===== src/rtl/sea_battle_pkg.sv =====
`default_nettype none
// ============================================================================
// Module      : sea_battle_pkg
// Description : Shared constants for the sea-battle front end. Holds the
//               PS/2 scan-code set 2 values the cursor controller reacts to,
//               the ship length used for placement clamping, and the
//               make-code decoder state encoding.
// Revision    : 1.0 - initial parametrised release
// ============================================================================
package sea_battle_pkg;

    // Sequence prefixes
    localparam logic [7:0] SC_EXT   = 8'hE0;
    localparam logic [7:0] SC_BRK   = 8'hF0;

    // Extended (E0-prefixed) arrow keys
    localparam logic [7:0] SC_UP    = 8'h75;
    localparam logic [7:0] SC_DOWN  = 8'h72;
    localparam logic [7:0] SC_LEFT  = 8'h6B;
    localparam logic [7:0] SC_RIGHT = 8'h74;

    // Plain WASD keys
    localparam logic [7:0] SC_W     = 8'h1D;
    localparam logic [7:0] SC_A     = 8'h1C;
    localparam logic [7:0] SC_S     = 8'h1B;
    localparam logic [7:0] SC_D     = 8'h23;

    // Action keys
    localparam logic [7:0] SC_ENTER = 8'h5A;
    localparam logic [7:0] SC_SPACE = 8'h29;

    // Length of the ship being placed, in cells
    localparam int SHIP_LEN = 4;

    // Make-code decoder states
    typedef enum logic [1:0] {
        ST_IDLE    = 2'd0,
        ST_EXT     = 2'd1,
        ST_BRK     = 2'd2,
        ST_EXT_BRK = 2'd3
    } dec_state_e;

endpackage
`default_nettype wire


===== src/rtl/ps2_make_decoder.sv =====
`default_nettype none
// ============================================================================
// Module      : ps2_make_decoder
// Description : Tracks PS/2 set-2 make / break / E0-extended sequences and
//               turns completed make codes into single-cycle action pulses.
//               Pulses are decoded from the current state and the incoming
//               byte so the consumer can update in the very next cycle.
// Revision    : 1.0 - initial parametrised release
// ============================================================================
module ps2_make_decoder
    import sea_battle_pkg::*;
(
    input  logic       clk,
    input  logic       sys_nrst,
    input  logic [7:0] key_code_i,
    input  logic       key_valid_i,
    output logic       move_up_o,
    output logic       move_down_o,
    output logic       move_left_o,
    output logic       move_right_o,
    output logic       fire_req_o,
    output logic       rotate_req_o
);

    dec_state_e state_q;

    logic make_plain;
    logic make_ext;

    // Sequence tracker: prefixes steer the state, everything else returns to IDLE
    always_ff @(posedge clk or negedge sys_nrst) begin
        if (!sys_nrst) begin
            state_q <= ST_IDLE;
        end else if (key_valid_i) begin
            case (state_q)
                ST_IDLE: begin
                    if (key_code_i == SC_EXT) begin
                        state_q <= ST_EXT;
                    end else if (key_code_i == SC_BRK) begin
                        state_q <= ST_BRK;
                    end
                end
                ST_EXT: begin
                    state_q <= (key_code_i == SC_BRK) ? ST_EXT_BRK : ST_IDLE;
                end
                default: begin
                    // Byte following a break prefix is released key; swallow it
                    state_q <= ST_IDLE;
                end
            endcase
        end
    end

    // A make code completes on a non-prefix byte in IDLE (plain) or EXT (extended)
    always_comb begin
        make_plain   = key_valid_i && (state_q == ST_IDLE)
                       && (key_code_i != SC_EXT) && (key_code_i != SC_BRK);
        make_ext     = key_valid_i && (state_q == ST_EXT) && (key_code_i != SC_BRK);

        move_up_o    = (make_ext && key_code_i == SC_UP)    || (make_plain && key_code_i == SC_W);
        move_down_o  = (make_ext && key_code_i == SC_DOWN)  || (make_plain && key_code_i == SC_S);
        move_left_o  = (make_ext && key_code_i == SC_LEFT)  || (make_plain && key_code_i == SC_A);
        move_right_o = (make_ext && key_code_i == SC_RIGHT) || (make_plain && key_code_i == SC_D);
        fire_req_o   = make_plain && (key_code_i == SC_ENTER);
        rotate_req_o = make_plain && (key_code_i == SC_SPACE);
    end

endmodule
`default_nettype wire


===== src/rtl/grid_cursor_ctrl.sv =====
`default_nettype none
// ============================================================================
// Module      : grid_cursor_ctrl
// Description : Cursor controller between the PS/2 byte receiver and the VGA
//               renderer. Moves a cell cursor over a GRID_W x GRID_H board
//               (clamp or wrap at the edges), derives the registered pixel
//               position, and raises a valid/ready fire request on Enter.
//               Optional feature macro GRID_CURSOR_ORIENT_EN: adds the orient
//               output, Space toggles it, and the cursor is kept where a
//               SHIP_LEN ship fits in the current orientation.
// Revision    : 1.0 - initial parametrised release
// ============================================================================
module grid_cursor_ctrl
    import sea_battle_pkg::*;
#(
    parameter  int GRID_W   = 10,
    parameter  int GRID_H   = 10,
    parameter  int CELL_PX  = 32,
    parameter  int ORIGIN_X = 160,
    parameter  int ORIGIN_Y = 80,
    parameter  int WRAP     = 0,
    localparam int CXW      = $clog2(GRID_W),
    localparam int CYW      = $clog2(GRID_H)
)
(
    input  logic           clk,
    input  logic           sys_nrst,
    input  logic [7:0]     key_code,
    input  logic           key_valid,
    output logic [CXW-1:0] cell_x,
    output logic [CYW-1:0] cell_y,
    output logic [9:0]     cursor_x,
    output logic [9:0]     cursor_y,
    output logic           fire_valid,
    output logic [CXW-1:0] fire_x,
    output logic [CYW-1:0] fire_y,
`ifdef GRID_CURSOR_ORIENT_EN
    output logic           orient,
`endif
    input  logic           fire_ready
);

    localparam logic [CXW-1:0] X_ONE      = CXW'(1);
    localparam logic [CYW-1:0] Y_ONE      = CYW'(1);
    localparam logic [CXW-1:0] X_MAX_FULL = CXW'(GRID_W - 1);
    localparam logic [CYW-1:0] Y_MAX_FULL = CYW'(GRID_H - 1);
`ifdef GRID_CURSOR_ORIENT_EN
    localparam logic [CXW-1:0] X_MAX_SHIP = CXW'(GRID_W - SHIP_LEN);
    localparam logic [CYW-1:0] Y_MAX_SHIP = CYW'(GRID_H - SHIP_LEN);
`endif

    logic move_up, move_down, move_left, move_right;
    logic fire_req, rotate_req;

    logic [CXW-1:0] cell_x_q, cell_x_d;
    logic [CYW-1:0] cell_y_q, cell_y_d;
    logic [CXW-1:0] x_max;
    logic [CYW-1:0] y_max;
    logic [9:0]     cursor_x_q, cursor_y_q;
    logic           fire_valid_q;
    logic [CXW-1:0] fire_x_q;
    logic [CYW-1:0] fire_y_q;

    ps2_make_decoder u_decoder (
        .clk          (clk),
        .sys_nrst     (sys_nrst),
        .key_code_i   (key_code),
        .key_valid_i  (key_valid),
        .move_up_o    (move_up),
        .move_down_o  (move_down),
        .move_left_o  (move_left),
        .move_right_o (move_right),
        .fire_req_o   (fire_req),
        .rotate_req_o (rotate_req)
    );

`ifdef GRID_CURSOR_ORIENT_EN
    logic orient_q;

    // Space flips the ship orientation
    always_ff @(posedge clk or negedge sys_nrst) begin
        if (!sys_nrst) begin
            orient_q <= 1'b0;
        end else if (rotate_req) begin
            orient_q <= ~orient_q;
        end
    end

    assign orient = orient_q;

    // Reachable limits shrink along the ship axis so the whole ship fits
    always_comb begin
        x_max = X_MAX_FULL;
        y_max = Y_MAX_FULL;
        if (!orient_q) begin
            x_max = X_MAX_SHIP;
        end else begin
            y_max = Y_MAX_SHIP;
        end
    end
`else
    logic unused_rotate;
    assign unused_rotate = rotate_req;

    // Whole grid reachable
    always_comb begin
        x_max = X_MAX_FULL;
        y_max = Y_MAX_FULL;
    end
`endif

    // Next cell: pull back inside a shrunk limit first, else apply a move with
    // explicit limit compares (GRID_W/H need not be powers of two)
    always_comb begin
        cell_x_d = cell_x_q;
        cell_y_d = cell_y_q;

        if (cell_x_q > x_max) begin
            cell_x_d = x_max;
        end else if (move_left) begin
            if (cell_x_q == '0) begin
                if (WRAP != 0) cell_x_d = x_max;
            end else begin
                cell_x_d = cell_x_q - X_ONE;
            end
        end else if (move_right) begin
            if (cell_x_q >= x_max) begin
                if (WRAP != 0) cell_x_d = '0;
            end else begin
                cell_x_d = cell_x_q + X_ONE;
            end
        end

        if (cell_y_q > y_max) begin
            cell_y_d = y_max;
        end else if (move_up) begin
            if (cell_y_q == '0) begin
                if (WRAP != 0) cell_y_d = y_max;
            end else begin
                cell_y_d = cell_y_q - Y_ONE;
            end
        end else if (move_down) begin
            if (cell_y_q >= y_max) begin
                if (WRAP != 0) cell_y_d = '0;
            end else begin
                cell_y_d = cell_y_q + Y_ONE;
            end
        end
    end

    // Cell registers
    always_ff @(posedge clk or negedge sys_nrst) begin
        if (!sys_nrst) begin
            cell_x_q <= '0;
            cell_y_q <= '0;
        end else begin
            cell_x_q <= cell_x_d;
            cell_y_q <= cell_y_d;
        end
    end

    // Pixel position trails the cell by one cycle; 10-bit truncation is intended
    always_ff @(posedge clk or negedge sys_nrst) begin
        if (!sys_nrst) begin
            cursor_x_q <= 10'(ORIGIN_X);
            cursor_y_q <= 10'(ORIGIN_Y);
        end else begin
            cursor_x_q <= 10'(ORIGIN_X + int'(cell_x_q) * CELL_PX);
            cursor_y_q <= 10'(ORIGIN_Y + int'(cell_y_q) * CELL_PX);
        end
    end

    // Fire request: latch the cell on Enter, hold until accepted; Enter while
    // pending (including the accept cycle) is dropped
    always_ff @(posedge clk or negedge sys_nrst) begin
        if (!sys_nrst) begin
            fire_valid_q <= 1'b0;
            fire_x_q     <= '0;
            fire_y_q     <= '0;
        end else if (fire_valid_q) begin
            if (fire_ready) begin
                fire_valid_q <= 1'b0;
            end
        end else if (fire_req) begin
            fire_valid_q <= 1'b1;
            fire_x_q     <= cell_x_q;
            fire_y_q     <= cell_y_q;
        end
    end

    assign cell_x     = cell_x_q;
    assign cell_y     = cell_y_q;
    assign cursor_x   = cursor_x_q;
    assign cursor_y   = cursor_y_q;
    assign fire_valid = fire_valid_q;
    assign fire_x     = fire_x_q;
    assign fire_y     = fire_y_q;

endmodule
`default_nettype wire


===== config.mk =====
export PLATFORM = asap7
export DESIGN_NAME = grid_cursor_ctrl
export DESIGN_NICKNAME = d
export VERILOG_FILES = /design/src/rtl/sea_battle_pkg.sv /design/src/rtl/ps2_make_decoder.sv /design/src/rtl/grid_cursor_ctrl.sv
export SDC_FILE = /design/constraint.sdc
export NUM_CORES = 1
export LEC_CHECK = 0
export BUFFER_PORTS_ARGS = -buffer_cell BUFx2_ASAP7_75t_R
export CAP_MARGIN = 20
export CORE_MARGIN = 1.2
export CORE_UTILIZATION = 53
export CORNER = BC
export DETAILED_ROUTE_END_ITERATION = 16
export GPL_TIMING_DRIVEN = 1
export PLACE_DENSITY_LB_ADDON = 0.12
export SETUP_SLACK_MARGIN = 20.0
export SLEW_MARGIN = 5
export SYNTH_ARGS = -nofsm -noshare
export SYNTH_HDL_FRONTEND = slang
export SYNTH_HIERARCHICAL = 1
export SYNTH_MINIMUM_KEEP_SIZE = 0
export SYNTH_SLANG_ARGS = --single-unit

===== constraint.sdc =====
# times in ps, capacitances in fF
create_clock -name clk -period 410 [get_ports clk]
set_input_delay 20.5 -clock clk [delete_from_list [all_inputs] [get_ports clk]]
set_output_delay 20.5 -clock clk [all_outputs]
set_load 1 [all_outputs]

==> results_dict.tcl, run 1 <==
set metrics [dict create \
    ios 49 \
    max_freq_mhz 3590 \
    clock_latency_ps 37 \
    place_ws_ps 135 \
    hold_violations 0 \
    clockRootBuffer "BUFx2" \
    timing.hold.ws_ps 6.44 \
    end_kind "flop" \
    grt_pass1_vias 1637 \
    p_per_area_mw_per_mm2 12700 \
    final_max_slew_viol_count 0 \
    overflow 0 \
    hpwl_microns 339 \
    cp.arrival_ps 304 \
    max-cap-violations 0 \
    nNetsFinal 266 \
    cts_hold_buf 3 \
    ys_warn_count 33 \
    hold_class "input pin to flop" \
    grtUsageTotal_pct 6.54 \
    vias_per_cell 5.91 \
    cts_buffers 5 \
    die_w_microns 9.24 \
    vias 1780 \
    clkTransAtPathRegs_ps 21 \
    peakVddDrop_uv 2390 \
    setup_viol 0 \
    grt_max_degree 30 \
    cp_max_fo 7 \
    cts_max_level 2 \
    cts_setup_buffers 0 \
    crit_path_start_kind "flop" \
    leakagePower_nw 15.9 \
    setup_slack_ps 131 \
    utilization_pct 68.3 \
    dr.first_iter.drc_count 48 \
    fin_crit_sh_pct 68.0 \
    drc_errors 0 \
    antenna_cells 0 \
    required_ps 435 \
    max_slew.worst_pin.slew_ps 120 \
    fin_worst_skew_ps 3.69 \
    routedWlPerCell_microns 1.46 \
    io_buffers 38 \
    drive_gt1_share_pct 32.0 \
    ctsResizeCount 0 \
    row_count 24 \
    period_minus_slack_ps 279 \
    core_area_sq_um 43.7 \
    areaGrowthSynthToFinish_pct 20.5 \
    synth_area_sq_um 24.8 \
    totalWireLength_microns 438 \
    grt_pass1_wl_microns 738 \
    rsz0062_at_grt "false" \
    status "finished, final reports clean" \
    cts.sinks 29 \
    gp_congestion 0.484 \
    synth_cells 186 \
    syn_avg_cell_area_sq_um 0.133 \
    start_util_pct 56.6 \
    cts_tree "built" \
    ant_nets 0 \
    dieArea_sq_um 85.3 \
    relSlewSlack_pct 62.4 \
    total_power_uw 378 \
    worstSetupPathType "flop to flop" \
    die_h_microns 9.24 \
    timing.setup.tns_ps 0 \
    clock_path_buffers 2 \
    dr.pass1.iters 3 \
]
==> where the power goes <==
group          switching, mW  total, mW  internal (mW)
clock                 0.0377     0.0694         0.0316
sequential            0.0303      0.159          0.128
combinational         0.0695      0.150         0.0806
==> metrics by stage <==
| stage | cells | area (sq um) |
|---|---|---|
| after global placement | 290 | 29.0 |
| final | 301 | 29.9 |
| after CTS | 301 | 29.9 |
| after global routing | 301 | 29.9 |
| after floorplan | 222 | 26.3 |
| after detailed placement | 290 | 29.0 |
==> layer usage <==
metal,GRT usage (%),vias up,wire length (microns)
M1,-,686,-
M2,14.7,930,175
M3,11.7,131,199
M4,3.02,33,41
M5,2.75,0,21
M6,0,0,0
M7,0,-,0
==> worst max-delay path, stage by stage, from the launching register on <==
cell	delay, ps
DFFASRHQNx1	53
INVx2	11
AND5x1	32
AND5x1	33
OA211x2	31
INVx1	14
FAx1	20
XOR2x2	34
OA211x2	20
AO32x1	18
==> final cells by class <==
cell class,instances,area (sq um)
repair buffers,41,2.99
flip-flops and latches,29,11.0
clock buffers,7,0.612
fillers,240,13.9
clock inverters,1,0.0729
multi-input cells,95,10.2
inverters,41,1.88
well taps,48,1.40
tie cells,39,1.71
==> cell usage in the layout, fill, tap and decap left out, types with 2 or more instances in the layout <==
cell / instances
BUFx2: 47
INVx1: 35
TIEHIx1: 30
DFFASRHQNx1: 29
NAND2x1: 11
AND3x1: 11
OA21x2: 10
OAI21x1: 9
TIELOx1: 9
NOR2x1: 7
AND5x1: 7
INVx2: 6
AND4x1: 6
AO21x1: 5
XOR2x2: 4
AND2x2: 4
AO32x1: 4
XNOR2x2: 3
OA211x2: 3
OR4x1: 2
AO22x1: 2
AOI21x1: 2
FAx1: 2
==> worst paths after layout <==
check                                     start                    to  slack, ps  cells past startpoint
min                                   key_valid  u_decoder/state_q[1]          6                      3
max                        u_decoder/state_q[0]             cell_y[2]        131                      9
max reg2reg                u_decoder/state_q[0]             cell_y[2]        131                      9
max in group asynchronous              sys_nrst           cursor_x[7]        355                      2
min in group asynchronous              sys_nrst            fire_valid          7                      2
min reg2reg                          fire_valid            fire_valid         43                      1
==> state kept, by name, summed over array words and instances (netlist names) <==
name and count:
cursor_x 5, cursor_y 5, cell_x 4, cell_y 4, fire_x 4, fire_y 4, u_decoder/state_q 2, fire_valid 1
Power figures use the tool's default switching activity.
==> run 2, diff against run 1 <==
--- a/config.mk
+++ b/config.mk
@@ -8,7 +8,7 @@
 export BUFFER_PORTS_ARGS = -buffer_cell BUFx2_ASAP7_75t_R
 export CAP_MARGIN = 20
 export CORE_MARGIN = 1.2
-export CORE_UTILIZATION = 53
+export CORE_UTILIZATION = 49
 export CORNER = BC
 export DETAILED_ROUTE_END_ITERATION = 16
 export GPL_TIMING_DRIVEN = 1
==> constraint.sdc (replaced) <==
# times in ps, capacitances in fF
create_clock -name clk -period 240 [get_ports clk]
set_input_delay 12 -clock clk [delete_from_list [all_inputs] [get_ports clk]]
set_output_delay 12 -clock clk [all_outputs]
set_load 1 [all_outputs]
==> run 2 against run 1 <==
  * The run now ends with negative setup slack unresolved
  * Fmax rose by 12%
  * Non-clock buffer count rose by 20
  * First-iteration DRC count fell by 21%
  * Sequential share of layout area fell by 2.9 points
  * Worst hold slack got worse by 6.0 ps
  * Clock skew fell by 0.76 ps
  * Count of clock-buffer cells in the layout rose by 1
  * Die area rose by 6.0%
  * Critical endpoint is now cell_x[2]
  * Highest routed layer unchanged
==> results_dict.tcl, run 2 (synthesized netlist as in run 1, its figures left out) <==
set metrics [dict create \
    status "finished with violations" \
    failed_checks "negative setup slack" \
    required_ps 262 \
    end_kind "flop" \
    final_max_slew_viol_count 0 \
    nNetsFinal 286 \
    cts_max_level 2 \
    fillers 287 \
    drc_errors 0 \
    gp_congestion 0.503 \
    overflow 0 \
    clock_latency_ps 36 \
    timing.setup.tns_ps -16.8 \
    routedWlPerCell_microns 1.41 \
    rsz0062_at_grt "true" \
    hold_class "input pin to asynchronous set/reset pin" \
    cts_tree "built" \
    total_power_uw 710 \
    fin_crit_sh_pct 104 \
    utilization_pct 68.5 \
    row_count 25 \
    antenna_cells 0 \
    timing.hold.ws_ps 0.489 \
    period_minus_slack_ps 250 \
    core_area_sq_um 47.4 \
    crit_path_start_kind "flop" \
    ant_nets 0 \
    worstSetupPathType "flop to flop" \
    multiInputGateArea_sq_um 10.6 \
    totalWireLength_microns 455 \
    grt_max_degree 30 \
    vias_per_cell 5.71 \
    relSlewSlack_pct 69.6 \
    cp.arrival_ps 272 \
    final_cell_mix "48 x BUFx2, 33 x INVx1, 30 x TIEHIx1" \
    die_w_microns 9.51 \
    peakVddDrop_uv 4120 \
    clockRootBuffer "BUFx2" \
    die_h_microns 9.51 \
    hpwl_microns 336 \
    dr.first_iter.drc_count 38 \
    p_per_area_mw_per_mm2 21900 \
    cts_buffers 5 \
    cts.sinks 29 \
    setup_slack_ps -9.70 \
    grt_pass1_wl_microns 739 \
    ios 49 \
    leakagePower_nw 18.7 \
    fin_worst_skew_ps 2.93 \
    layout_commonest_cell "BUFx2" \
    max_slew.worst_pin.slew_ps 97.4 \
    clkTransAtPathRegs_ps 21 \
    grtUsageTotal_pct 6.36 \
    dr.pass1.iters 4 \
    setup_viol 3 \
    io_buffers 38 \
    start_util_pct 52.3 \
    cp_max_fo 4 \
    areaGrowthSynthToFinish_pct 31.0 \
    hold_violations 0 \
    place_ws_ps -11.9 \
    dieArea_sq_um 90.4 \
    grt_pass1_vias 1632 \
    max_freq_mhz 4000 \
    regArea_sq_um 11.0 \
    max-cap-violations 0 \
    clock_path_buffers 2 \
    drive_gt1_share_pct 39.2 \
    vias 1843 \
]
## run 2: changes by cell type in the layout (fill, tap and decap cells not counted), moves of 2 or more
cell,previous run,this run
INVx1,35,33
AND5x2,0,2
BUFx3,0,17
AND5x1,7,5
## run 2: what timing repair did
| action | in CTS | in global routing |
|---|---|---|
| pin swaps | 14 | 6 |
| endpoints found under the hold margin | 29 | 0 |
| resized for setup | 5 | 1 |
| setup buffers | 5 | 2 |
| hold buffers | 5 | 0 |
| setup endpoints to repair | 6 | 6 |
## run 2: per-stage QoR
step / area [sq um] / instances
global route: 32.4 / 323
floorplan: 26.6 / 222
global placement: 30.0 / 303
detailed placement: 30.0 / 303
CTS: 32.3 / 321
finish: 32.4 / 323
## run 2: power by group
| part | total (mW) | internal, mW | leakage [nW] | switching (mW) |
|---|---|---|---|---|
| Clock | 0.156 | 0.0931 | 0.750 | 0.0628 |
| Combinational | 0.289 | 0.159 | 14.5 | 0.130 |
| Sequential | 0.265 | 0.219 | 3.46 | 0.0459 |
## run 2: path summary, 6_finish.rpt
path / cells after the start / from / endpoint / slack (ps)
max in group asynchronous: 2 / sys_nrst / cursor_x[7] / 194
worst min-delay path: 2 / sys_nrst / cursor_y[9] / 0.5
worst max-delay path: 8 / u_decoder/state_q[0] / cell_x[2] / -10
worst max register to register: 8 / u_decoder/state_q[0] / cell_x[2] / -10
min in group clk: 3 / key_code[4] / u_decoder/state_q[1] / 9
worst min register to register: 0 / cell_y[1] / cursor_y[6] / 45
## run 2: final cells by class
class	instances	share of cell area, %
Clock buffer	8	2.92
Inverter	41	5.98
Multi-Input combinational cell	95	32.8
Sequential cell	29	33.9
Tap cell	50	4.49
Tie cell	39	5.26
Timing Repair Buffer	61	14.7
## run 2: worst max-delay path, stage by stage, from the launching register on
cell	delay, ps
DFFASRHQNx1	53
AND5x1	34
AND5x1	29
AO32x2	27
INVx4	7
FAx1	17
XOR2x2	33
OA211x2	19
AO32x1	17
## run 2: per-layer routing
metal | GRT usage (%) | share of wire, % | vias up | wire, microns
M7 | 0 | 0 | - | 0
M4 | 3.01 | 12 | 21 | 56
M3 | 12.0 | 45 | 129 | 205
M2 | 14.0 | 38 | 967 | 175
M6 | 0 | 0 | 0 | 0
M5 | 2.28 | 4.0 | 0 | 18
M1 | - | - | 726 | -
==> run 3, diff against run 2 <==
--- a/config.mk
+++ b/config.mk
@@ -17,6 +17,4 @@
 export SLEW_MARGIN = 5
 export SYNTH_ARGS = -nofsm -noshare
 export SYNTH_HDL_FRONTEND = slang
-export SYNTH_HIERARCHICAL = 1
-export SYNTH_MINIMUM_KEEP_SIZE = 0
 export SYNTH_SLANG_ARGS = --single-unit
==> run 3 against run 2 <==
  * The flow now finishes without violations
  * Sequential cell count stayed put
  * Critical path type unchanged
  * Critical path depth up 1
  * Non-clock buffer count is 12 lower
  * Worst hold slack got worse by 0.38 ps
  * Count of clock-buffer cells in the layout did not move
  * Highest routed layer unchanged
  * First-iteration DRC count shrank 5.3%
  * Synthesized area increased by 0.71%
  * Wire length fell by 1.3%
  * Sequential power is 51% lower
  * Clock skew decreased by 0.32 ps
  * Register-to-register slack gained 23 ps
  * Total power shrank 54%
==> results_dict.tcl, run 3 <==
set metrics [dict create \
    yosysMostFrequentCell "INVx1" \
    swShare_pct 27.5 \
    critPathBufInv 1 \
    async_reset_ff_share_pct 100 \
    period_minus_slack_ps 227 \
    grt_pass1_wl_microns 735 \
    ys_ff_latch 29 \
    cp_max_fo 4 \
    hold_class "input pin to asynchronous set/reset pin" \
    p_switching_uw 89.5 \
    gp_congestion 0.506 \
    max_freq_mhz 4410 \
    drt-m2-wl_microns 166 \
    end_kind "flop" \
    routedWlPerCell_microns 1.43 \
    synthTopCellsByArea "DFFASRHQNx1 44%, INVx1 6.8%, BUFx2 5.0%" \
    fin_crit_sh_pct 94.4 \
    dr.first_iter.drc_count 36 \
    leakagePower_nw 17.5 \
    dieArea_sq_um 90.9 \
    synth_common_cells "39 x INVx1, 29 x DFFASRHQNx1, 17 x BUFx2" \
    clkTransAtPathRegs_ps 21 \
    peakVddDrop_uv 3580 \
    ys.flop_type "DFFASRHQNx1" \
    synth_cells 187 \
    ios 49 \
    power_frac_clock_pct 46.7 \
    cpPeakStageDelay_ps 47 \
    max_slew.worst_pin.slew_ps 97.0 \
    row_count 25 \
    vias_per_cell 5.83 \
    areaGrowthSynthToFinish_pct 26.0 \
    critPathMostFrequentCell "OAI21x1" \
    required_ps 263 \
    finalInstanceArea_sq_um 31.4 \
    cp_cell_sequence "AND2x4, AND5x2, AND3x4, OAI21x1, INVx2, FAx1, XNOR2x2, OR5x1, OAI21x1" \
    hold_violations 0 \
    power_frac_comb_pct 13.8 \
    start_util_pct 52.2 \
    yosys.cell_types.count 34 \
    grtUsageTotal_pct 6.33 \
    internal_power_uw 236 \
    crit_path_start_kind "flop" \
    ys_warn_count 1 \
    cp_slowest_cell "DFFASRHQNx1" \
    cts_buffers 5 \
    seqPwrFrac_pct 39.5 \
    rsz0062_at_grt "true" \
    drive_gt1_share_pct 35.4 \
    grt_pass1_vias 1646 \
    worstSetupPathType "flop to flop" \
    timing.setup.tns_ps 0 \
    relSlewSlack_pct 69.7 \
    cp.arrival_ps 249 \
    crit_family "simple AND/OR/NAND/NOR gates" \
    r2r-end "cell_y[2]" \
    final_max_slew_viol_count 0 \
    rrSetupSlack_ps 13 \
    layout_commonest_cell "BUFx2" \
    cts.sinks 29 \
    die_h_microns 9.54 \
    vias 1826 \
    cts_max_level 2 \
    timing.rr.start "u_decoder.state_q[1]" \
    route.m4.wl_microns 60 \
    clock_latency_ps 36 \
    fin_worst_skew_ps 2.61 \
    clockRootBuffer "BUFx2" \
    ff2ff_path_depth 9 \
    clock_path_buffers 2 \
    drc_errors 0 \
    setup_viol 0 \
    ctsResizeCount 0 \
    p_per_area_mw_per_mm2 10400 \
    hpwl_microns 355 \
    yosysSeqAreaShare_pct 44.1 \
    dr.pass1.iters 3 \
    io_buffers 38 \
    placed_area_sq_um 30.1 \
    syn_avg_cell_area_sq_um 0.133 \
    yosysTopAreaCellShare_pct 44.1 \
    m3_length_microns 203 \
    nNetsFinal 276 \
    synth_area_sq_um 24.9 \
    ant_nets 0 \
    antenna_cells 0 \
    synth_largest_area_cell "DFFASRHQNx1" \
    final_cell_mix "49 x BUFx2, 38 x INVx1, 30 x TIEHIx1" \
    core_area_sq_um 47.7 \
    fillers 280 \
    grt_max_degree 30 \
    overflow 0 \
    cts_tree "built" \
    max-cap-violations 0 \
    die_w_microns 9.54 \
    totalWireLength_microns 449 \
    status "finished, final reports clean" \
]
[run 3: routing by layer]
metal	global-route usage, %	vias up	share of wire (%)
M4	3.20	24	13
M2	14.2	960	37
M6	0	0	0
M1	-	709	-
M7	0	-	0
M5	2.37	0	4.0
M3	11.4	133	45
[run 3: final cells by class]
| type | instances | area, sq um | share of cell area, % |
|---|---|---|---|
| sequential | 29 | 11.0 | 35.0 |
| tie | 39 | 1.71 | 5.43 |
| tap | 50 | 1.46 | 4.64 |
| timing repair buffer | 49 | 3.66 | 11.6 |
| multi-input combinational | 98 | 10.9 | 34.8 |
| clock buffer | 8 | 0.904 | 2.88 |
| inverter | 40 | 1.78 | 5.66 |
[run 3: worst max path at each step]
stage / start / to / slack (ps) / cells past startpoint
after floorplan: u_decoder.state_q[1] / cell_y[2] / 17 / 9
after global placement: u_decoder.state_q[1] / cell_y[2] / 21 / 7
after detailed placement: u_decoder.state_q[1] / cell_y[2] / 17 / 9
after CTS: u_decoder.state_q[1] / cell_y[2] / 13 / 9
after global routing: u_decoder.state_q[1] / cell_y[2] / 8 / 9
final: u_decoder.state_q[1] / cell_y[2] / 13 / 9
[run 3: timing repair]
action	in CTS	in global routing
setup buffers	0	1
pin swaps	1	1
hold buffers	4	1
hold endpoints to repair	29	1
endpoints found under the setup margin	2	2
[run 3: kinds of logic after synthesis]
group / Yosys count / synth area share, %
xor+xnor: 7 / 4.50
flops: 29 / 44.1
compound gates: 41 / 18.0
fa+ha+maj: 2 / 1.64
simple gates: 48 / 19.1
other cells: 2 / 0.351
buf+inv: 58 / 12.4
[run 3: power groups by stage]
stage	clock, mW	combinational, mW	sequential, mW
floorplan	0	0.0296	0.133
global placement	0	0.0428	0.133
detailed placement	0	0.0430	0.133
CTS	0.154	0.0445	0.129
global route	0.159	0.0482	0.129
finish	0.152	0.0449	0.129
[run 3: stage by stage]
stage / cells / util, % / total power, mW / setup WS [ps] / hold WS [ps]
final: 313 / 65.8 / 0.325 / 13.5 / 0.106
after global routing: 313 / 65.8 / 0.336 / 7.54 / 0.702
after CTS: 311 / 65.5 / 0.327 / 13.2 / 0.0686
after detailed placement: 299 / 63.0 / 0.176 / 17.1 / 20.7
after global placement: 299 / 63.0 / 0.176 / 20.6 / 20.7
after floorplan: 224 / - / 0.162 / 16.8 / -13.8
